**src/rtl/spec_pkg.sv**
```systemverilog
// rtl/spec_pkg.sv - shared sizes, bin type and FSM state encodings for the spectrum frame receiver
package spec_pkg;

    localparam int DW    = 32;
    localparam int NBINS = 64;
    localparam int AW    = 6;

    typedef struct packed {
        logic [15:0] re;
        logic [15:0] im;
    } bin_t;

    typedef enum logic [1:0] {
        W_IDLE,
        W_FILL,
        W_DROP
    } wstate_t;

    typedef enum logic {
        R_IDLE,
        R_STREAM
    } rstate_t;

    // Saturating 16-bit increment used by the status counters.
    function automatic logic [15:0] sat_inc(input logic [15:0] v);
        return (v == 16'hFFFF) ? v : v + 16'd1;
    endfunction

endpackage

```
**src/rtl/spec_pp_bank.sv**
```systemverilog
// rtl/spec_pp_bank.sv - two-bank ping-pong frame storage with per-bank full flags
module spec_pp_bank
    import spec_pkg::*;
(
    input  logic          clk,
    input  logic          rst,
    input  logic          wr_en,
    input  logic          wr_bank,
    input  logic [AW-1:0] wr_addr,
    input  logic [DW-1:0] wr_data,
    input  logic          commit,
    input  logic          rd_bank,
    input  logic [AW-1:0] rd_addr,
    output logic [DW-1:0] rd_data,
    input  logic          rel_en,
    output logic [1:0]    full
);

    logic [DW-1:0] mem [2*NBINS];
    logic [1:0]    full_nxt;

    // Bin storage write port; the bank index is the address MSB.
    always_ff @(posedge clk) begin
        if (wr_en) begin
            mem[{wr_bank, wr_addr}] <= wr_data;
        end
    end

    assign rd_data = mem[{rd_bank, rd_addr}];

    // Commit and release may hit different banks on the same edge; both apply.
    always_comb begin
        full_nxt = full;
        if (rel_en) begin
            full_nxt[rd_bank] = 1'b0;
        end
        if (commit) begin
            full_nxt[wr_bank] = 1'b1;
        end
    end

    // Full flag register.
    always_ff @(posedge clk or negedge rst) begin
        if (!rst) begin
            full <= 2'b00;
        end else begin
            full <= full_nxt;
        end
    end

endmodule

```
**src/rtl/spec_frame_rx.sv**
```systemverilog
// rtl/spec_frame_rx.sv - spectrum frame receiver: ordering check, ping-pong capture, in-order replay (status counters under SPEC_RX_STATUS_EN)
module spec_frame_rx
    import spec_pkg::*;
(
    input  logic          clk,
    input  logic          rst,
    input  logic [DW-1:0] in_data,
    input  logic          in_valid,
    input  logic [AW-1:0] in_freq,
    input  logic          in_fin,
    output logic [DW-1:0] out_data,
    output logic [AW-1:0] out_freq,
    output logic          out_valid,
    output logic          out_fin,
    input  logic          out_ready,
    output logic          seq_err,
    output logic          ovf,
    input  logic          err_clr,
    output logic [15:0]   frame_cnt,
    output logic [15:0]   drop_cnt
);

    localparam logic [AW-1:0] LAST = AW'(NBINS - 1);

    wstate_t       w_state, w_next;
    rstate_t       r_state, r_next;
    logic [AW-1:0] exp_q, exp_nxt;
    logic          wb, rb;
    logic [AW:0]   ra;
    logic [1:0]    full;
    logic [DW-1:0] rd_data;

    logic wr_en, commit, set_seq, set_ovf, inc_frame, inc_drop;
    logic rd_load, rel_en, ra_clr, accept, start;

    assign start  = in_valid && (in_freq == '0);
    assign accept = out_valid && out_ready;

    spec_pp_bank u_bank (
        .clk     (clk),
        .rst     (rst),
        .wr_en   (wr_en),
        .wr_bank (wb),
        .wr_addr (in_freq),
        .wr_data (in_data),
        .commit  (commit),
        .rd_bank (rb),
        .rd_addr (ra[AW-1:0]),
        .rd_data (rd_data),
        .rel_en  (rel_en),
        .full    (full)
    );

    // Write FSM state, expected index and write bank pointer.
    always_ff @(posedge clk or negedge rst) begin
        if (!rst) begin
            w_state <= W_IDLE;
            exp_q   <= '0;
            wb      <= 1'b0;
        end else begin
            w_state <= w_next;
            exp_q   <= exp_nxt;
            wb      <= wb ^ commit;
        end
    end

    // Write FSM: accept in-order bins, commit on fin at the last bin, drop anything malformed.
    always_comb begin
        w_next    = w_state;
        exp_nxt   = exp_q;
        wr_en     = 1'b0;
        commit    = 1'b0;
        set_seq   = 1'b0;
        set_ovf   = 1'b0;
        inc_frame = 1'b0;
        inc_drop  = 1'b0;
        case (w_state)
            W_IDLE, W_DROP: begin
                if (start) begin
                    if (full[wb]) begin
                        w_next   = W_DROP;
                        set_ovf  = 1'b1;
                        inc_drop = 1'b1;
                    end else begin
                        wr_en   = 1'b1;
                        exp_nxt = AW'(1);
                        w_next  = W_FILL;
                    end
                end else if (in_valid) begin
                    if (w_state == W_IDLE) begin
                        set_seq = 1'b1;
                    end else if (in_fin) begin
                        w_next = W_IDLE;
                    end
                end
            end
            W_FILL: begin
                if (in_valid) begin
                    if (start) begin
                        // Restart: discard the partial frame and reuse the same bank.
                        set_seq  = 1'b1;
                        inc_drop = 1'b1;
                        wr_en    = 1'b1;
                        exp_nxt  = AW'(1);
                    end else if (in_freq == exp_q && in_freq == LAST && in_fin) begin
                        wr_en     = 1'b1;
                        commit    = 1'b1;
                        inc_frame = 1'b1;
                        w_next    = W_IDLE;
                    end else if (in_freq == exp_q && in_freq != LAST && !in_fin) begin
                        wr_en   = 1'b1;
                        exp_nxt = exp_q + AW'(1);
                    end else begin
                        // A frame-ending word returns to idle; a skip waits for the frame end.
                        set_seq  = 1'b1;
                        inc_drop = 1'b1;
                        w_next   = (in_fin || in_freq == LAST) ? W_IDLE : W_DROP;
                    end
                end
            end
            default: w_next = W_IDLE;
        endcase
    end

    // Read FSM state register.
    always_ff @(posedge clk or negedge rst) begin
        if (!rst) begin
            r_state <= R_IDLE;
        end else begin
            r_state <= r_next;
        end
    end

    // Read FSM: stream a full bank; on release go straight to the other bank if it is ready.
    always_comb begin
        r_next  = r_state;
        rd_load = 1'b0;
        rel_en  = 1'b0;
        ra_clr  = 1'b0;
        case (r_state)
            R_IDLE: begin
                if (full[rb]) begin
                    r_next = R_STREAM;
                    ra_clr = 1'b1;
                end
            end
            R_STREAM: begin
                rd_load = !ra[AW] && (!out_valid || out_ready);
                if (accept && out_fin) begin
                    rel_en = 1'b1;
                    ra_clr = 1'b1;
                    r_next = full[~rb] ? R_STREAM : R_IDLE;
                end
            end
            default: r_next = R_IDLE;
        endcase
    end

    // Read pointer, read address and the output register.
    always_ff @(posedge clk or negedge rst) begin
        if (!rst) begin
            rb        <= 1'b0;
            ra        <= '0;
            out_data  <= '0;
            out_freq  <= '0;
            out_valid <= 1'b0;
            out_fin   <= 1'b0;
        end else begin
            if (rel_en) begin
                rb <= ~rb;
            end
            if (ra_clr) begin
                ra <= '0;
            end else if (rd_load) begin
                ra <= ra + (AW+1)'(1);
            end
            if (rd_load) begin
                out_data  <= rd_data;
                out_freq  <= ra[AW-1:0];
                out_fin   <= (ra[AW-1:0] == LAST);
                out_valid <= 1'b1;
            end else if (accept) begin
                out_valid <= 1'b0;
                out_fin   <= 1'b0;
            end
        end
    end

    // Sticky error flags; a new error in the clear cycle keeps the flag set.
    always_ff @(posedge clk or negedge rst) begin
        if (!rst) begin
            seq_err <= 1'b0;
            ovf     <= 1'b0;
        end else begin
            seq_err <= set_seq | (seq_err & ~err_clr);
            ovf     <= set_ovf | (ovf & ~err_clr);
        end
    end

`ifdef SPEC_RX_STATUS_EN
    logic [15:0] frame_q, drop_q;

    // Saturating committed/dropped frame counters.
    always_ff @(posedge clk or negedge rst) begin
        if (!rst) begin
            frame_q <= '0;
            drop_q  <= '0;
        end else begin
            if (inc_frame) begin
                frame_q <= sat_inc(frame_q);
            end
            if (inc_drop) begin
                drop_q <= sat_inc(drop_q);
            end
        end
    end

    assign frame_cnt = frame_q;
    assign drop_cnt  = drop_q;
`else
    logic unused_cnt;
    assign unused_cnt = inc_frame ^ inc_drop;
    assign frame_cnt  = 16'h0;
    assign drop_cnt   = 16'h0;
`endif

endmodule

```
**config.mk**
```make
export PLATFORM = ihp-sg13g2
export DESIGN_NAME = spec_frame_rx
export DESIGN_NICKNAME = d
export VERILOG_FILES = /design/src/rtl/spec_pkg.sv /design/src/rtl/spec_pp_bank.sv /design/src/rtl/spec_frame_rx.sv
export SDC_FILE = /design/constraint.sdc
export NUM_CORES = 2
export LEC_CHECK = 0
export BUFFER_PORTS_ARGS = -buffer_cell sg13g2_buf_2
export CAP_MARGIN = 20
export CORE_AREA = 18 18 818 821
export DETAILED_ROUTE_END_ITERATION = 8
export DIE_AREA = 0 0 836 839
export PLACE_DENSITY = 0.79
export SLEW_MARGIN = 30
export SYNTH_ARGS = -nofsm -noshare
export SYNTH_HDL_FRONTEND = slang
export SYNTH_SLANG_ARGS = --single-unit
```
**constraint.sdc**
```tcl
create_clock -name clk -period 1.85 [get_ports clk]
set_clock_uncertainty 0.15 [all_clocks]
set_input_delay 0.0925 -clock clk [delete_from_list [all_inputs] [get_ports clk]]
set_output_delay 0.0925 -clock clk [all_outputs]
set_load 0.05 [all_outputs]
```
==> results.md <==
- HPWL Detailed: between 600000 and 700000 um
- Number of H-tree levels: 7
- Max-slew violation count: 0
- ANT nets after route: 0
- # DRC: 0
- Fin nets: ~20000
- Gr ovfl total: 0
- Core Rows: approximately 210
- Max-fanout violation count: 5
- Metal4 routed WL: approximately 62000 um
- CTS tree: done
- Metal3 WL post-DR: between 300000 and 400000 um
- Tot GR Track Use: between 15 and 20%
- Vias in the first global route: 130000
- Most frequent cells in the layout: mux2_1 (4275), dfrbpq_1 (4152), tiehi (4096), buf_1 (1318), buf_16 (1172)
- Startpoint types: register
- Largest net degree at the start of global routing: 17
- Power per cell area: a little over 600 mW/mm^2
- DR WL/cell: between 40 and 50 um
- Post-synthesis register bit count: 4158
- Area after DPL: approximately 0.41 mm^2
- Drt first pass iters: 7
- Crit path kind: register to register
- Synth Warn #: 1
- Layout cell share with drive strength beyond 1: about 16%
- Syn Std Cell Area: ~0.36 mm^2
- Syn Inst Count: approximately 13000
- Maximum vdd drop: approximately 0.014 V
- Leak: between 15000 and 20000 nW
- Sw Ratio: a little over a fifth
- Worst EP required: roughly 2100 ps
- Post-Syn Area per Cell: roughly 28 um^2
- IO Port Bufs: 85
- Tmin final: about 2400 ps
- Min-Delay Path Class: register to register
- Top Metal Used: Metal5
- Die area: 0.7014 mm^2
- TAP cells: 0
- Clock latency on the worst-skew pair: between 500 and 600 ps
- Global-route wire length before repair: 1219000 um
- Worst-path fanout max: 8
- Crit. End Element: register
- Clk buf depth: 5
- Commonest non-fill, non-tap cell in the layout: mux2_1
- Setup-failing EPs final: approximately 4100
- Crit share post-route: 130.5%
- Distinct cells, synth: 35
- Total of max-cap violations: 0
- Initial antenna violation count: 22
- Area contributors post-synth: dfrbpq_1 (57%), mux2_1 (22%), mux4_1 (11%)
- Sequential Power Share: 44.2%
- Io pins: 118
- Unrepaired setup endpoints after global routing: true
- Yosys top cell area share: between 50 and 60%
- Slew at the pin closest to its max-slew limit: slightly below 600 ps
- Clock sinks: 4158
- DRT Metal2 WL: about 440000 um
- Area leader, netlist: dfrbpq_1
- Failing checks: max-fanout violations, negative setup slack
- Routed WL: 896900 um
- Placer Congestion: approximately 0.56
- Via count: roughly 130k
- WP data arrival: 2680 ps
- Clock Power Share: 30.8%
- Sw power: roughly 58 mW
- Pwr Total: 278.5 mW
- Design area: 0.4593 mm^2
- Starting Density: 55.77%
- Vias per cell: around 6.6
- FMAX: slightly above 0.4 GHz
- Number of hold violations in the final report: 0
- Status: finished with violations
- Die Span X: 836 um
- Num CTS Buffers: approximately 720
- Worst-path clk slew: approximately 20 ps
- Sequential area share after synthesis: roughly 57%
- Syn-to-layout area delta: 28.51%
- DR iter-0 viols: about 11000
- Pint: ~220 mW
- Worst setup margin: -564.8 ps
- Clock Root Buffer: buf_16
- Die Y: between 800 and 900 um
- Gate power share: 25.0%
- Max transition margin: 76.62%
- Core area: approximately 0.64 mm^2
## layout make-up
class / count / area (um^2)
Timing Repair Buffer: 3560 / 60220
Clock buffer: 725 / 32890
Multi-Input combinational cell: 6826 / 132200
Inverter: 36 / 208.7
Sequential cell: 4158 / 203700
Antenna cell: 9 / 48.99
Fill cell: 22890 / 181500
Clock inverter: 2 / 10.89
Tie cell: 4128 / 29960
## cells by family after synthesis
| group | after synthesis | synth area share (%) |
|---|---|---|
| muxes | 5335 | 32.90 |
| DFF | 4158 | 56.99 |
| buffers and inverters | 1555 | 6.162 |
| and+or+nand+nor | 878 | 2.124 |
| AOI/OAI and AO/OA | 600 | 1.765 |
| xor gates and xnor gates | 13 | 0.05280 |
| other | 2 | 0.004061 |
## power groups by stage
stage / registers (mW) / clock network, mW / logic [mW]
after floorplan: 124 / 0 / 38.1
after global placement: 124 / 0 / 61.8
after detailed placement: 124 / 0 / 62.0
after CTS: 123 / 85.1 / 66.2
after global routing: 123 / 88.5 / 71.2
final: 123 / 85.7 / 69.5
## through the flow
stage | instances | hold WS [ps] | setup TNS, ps | worst slack, ps | util [%]
after floorplan | 16670 | 24.01 | -18180 | -30.90 | -
after global placement | 18370 | 93.33 | -679150 | -916.0 | 64.48
after detailed placement | 18370 | 94.16 | -825120 | -1156 | 64.49
after CTS | 19280 | 0.05029 | -836600 | -534.2 | 70.89
after global routing | 19440 | 2.127 | -1623000 | -567.2 | 71.66
final | 19440 | 137.1 | -1125890 | -564.8 | 71.67
## metal layers
metal   vias to the layer above  global-route usage [%]
Metal1                    60420                       -
Metal2                    62420                   36.74
Metal3                     5418                   25.22
Metal4                      208                   1.630
Metal5                        -                  0.2355
## repair_timing
| item | 4_1_cts | 5_1_grt |
|---|---|---|
| resized for setup | 617 | 346 |
| setup buffers | 131 | 171 |
| hold buffers | 65 | 8 |
| pin swaps | 160 | 128 |
| hold endpoints to repair | 2459 | 14 |
| endpoints found under the setup margin | 4075 | 4143 |
## synthesized netlist by cell type
| library cell | count |
|---|---|
| a21oi_1 | 123 |
| a22oi_1 | 115 |
| nor2_1 | 187 |
| nand3b_1 | 3 |
| a221oi_1 | 108 |
| mux2_1 | 4294 |
| xnor2_1 | 13 |
| inv_1 | 36 |
| tielo | 1 |
| nand2b_1 | 150 |
| buf_4 | 170 |
| a21o_1 | 16 |
| nor4_1 | 11 |
| buf_16 | 76 |
| or4_1 | 7 |
| and4_1 | 3 |
| or2_1 | 29 |
| buf_1 | 636 |
| nor2_2 | 61 |
| nor3_2 | 1 |
| a21oi_2 | 3 |
| tiehi | 1 |
| mux4_1 | 1041 |
| nor3_1 | 37 |
| nor2b_1 | 28 |
| buf_8 | 380 |
| or3_1 | 4 |
| dfrbpq_1 | 4158 |
| and2_1 | 62 |
| and3_1 | 5 |
| nand2_1 | 182 |
| o21ai_1 | 235 |
| buf_2 | 257 |
| nand3_1 | 75 |
| nand4_1 | 33 |
## flip-flops by register name, summed over array words and instances (netlist names), 2 cells and up
| name | flops |
|---|---|
| u_bank.mem | 4096 |
| out_data | 32 |
| ra | 7 |
| exp_q | 6 |
| out_freq | 6 |
| u_bank.full | 2 |
| w_state | 2 |
## worst max-delay path, cell delays in order, from the launching register on
cell,delay [ps]
dfrbpq_2,230
buf_8,110
buf_16,90
buf_4,110
buf_8,110
buf_4,140
o21ai_1,100
a221oi_1,250
o21ai_1,220
buf_4,130
nand3_1,60
nand4_1,420
nand3_1,130
## final timing paths
check	from	endpoint	slack [ps]	depth (start not counted)
worst max-delay path	ra[2]	out_data[16]	-560	12
worst min-delay path	ovf	ovf	140	2
worst max register to register	ra[2]	out_data[16]	-560	12
worst min register to register	ovf	ovf	140	2
max in group asynchronous	rst	out_data[10]	300	5
min in group asynchronous	rst	out_data[27]	620	4
No activity file was read; power rests on OpenSTA's default activity.
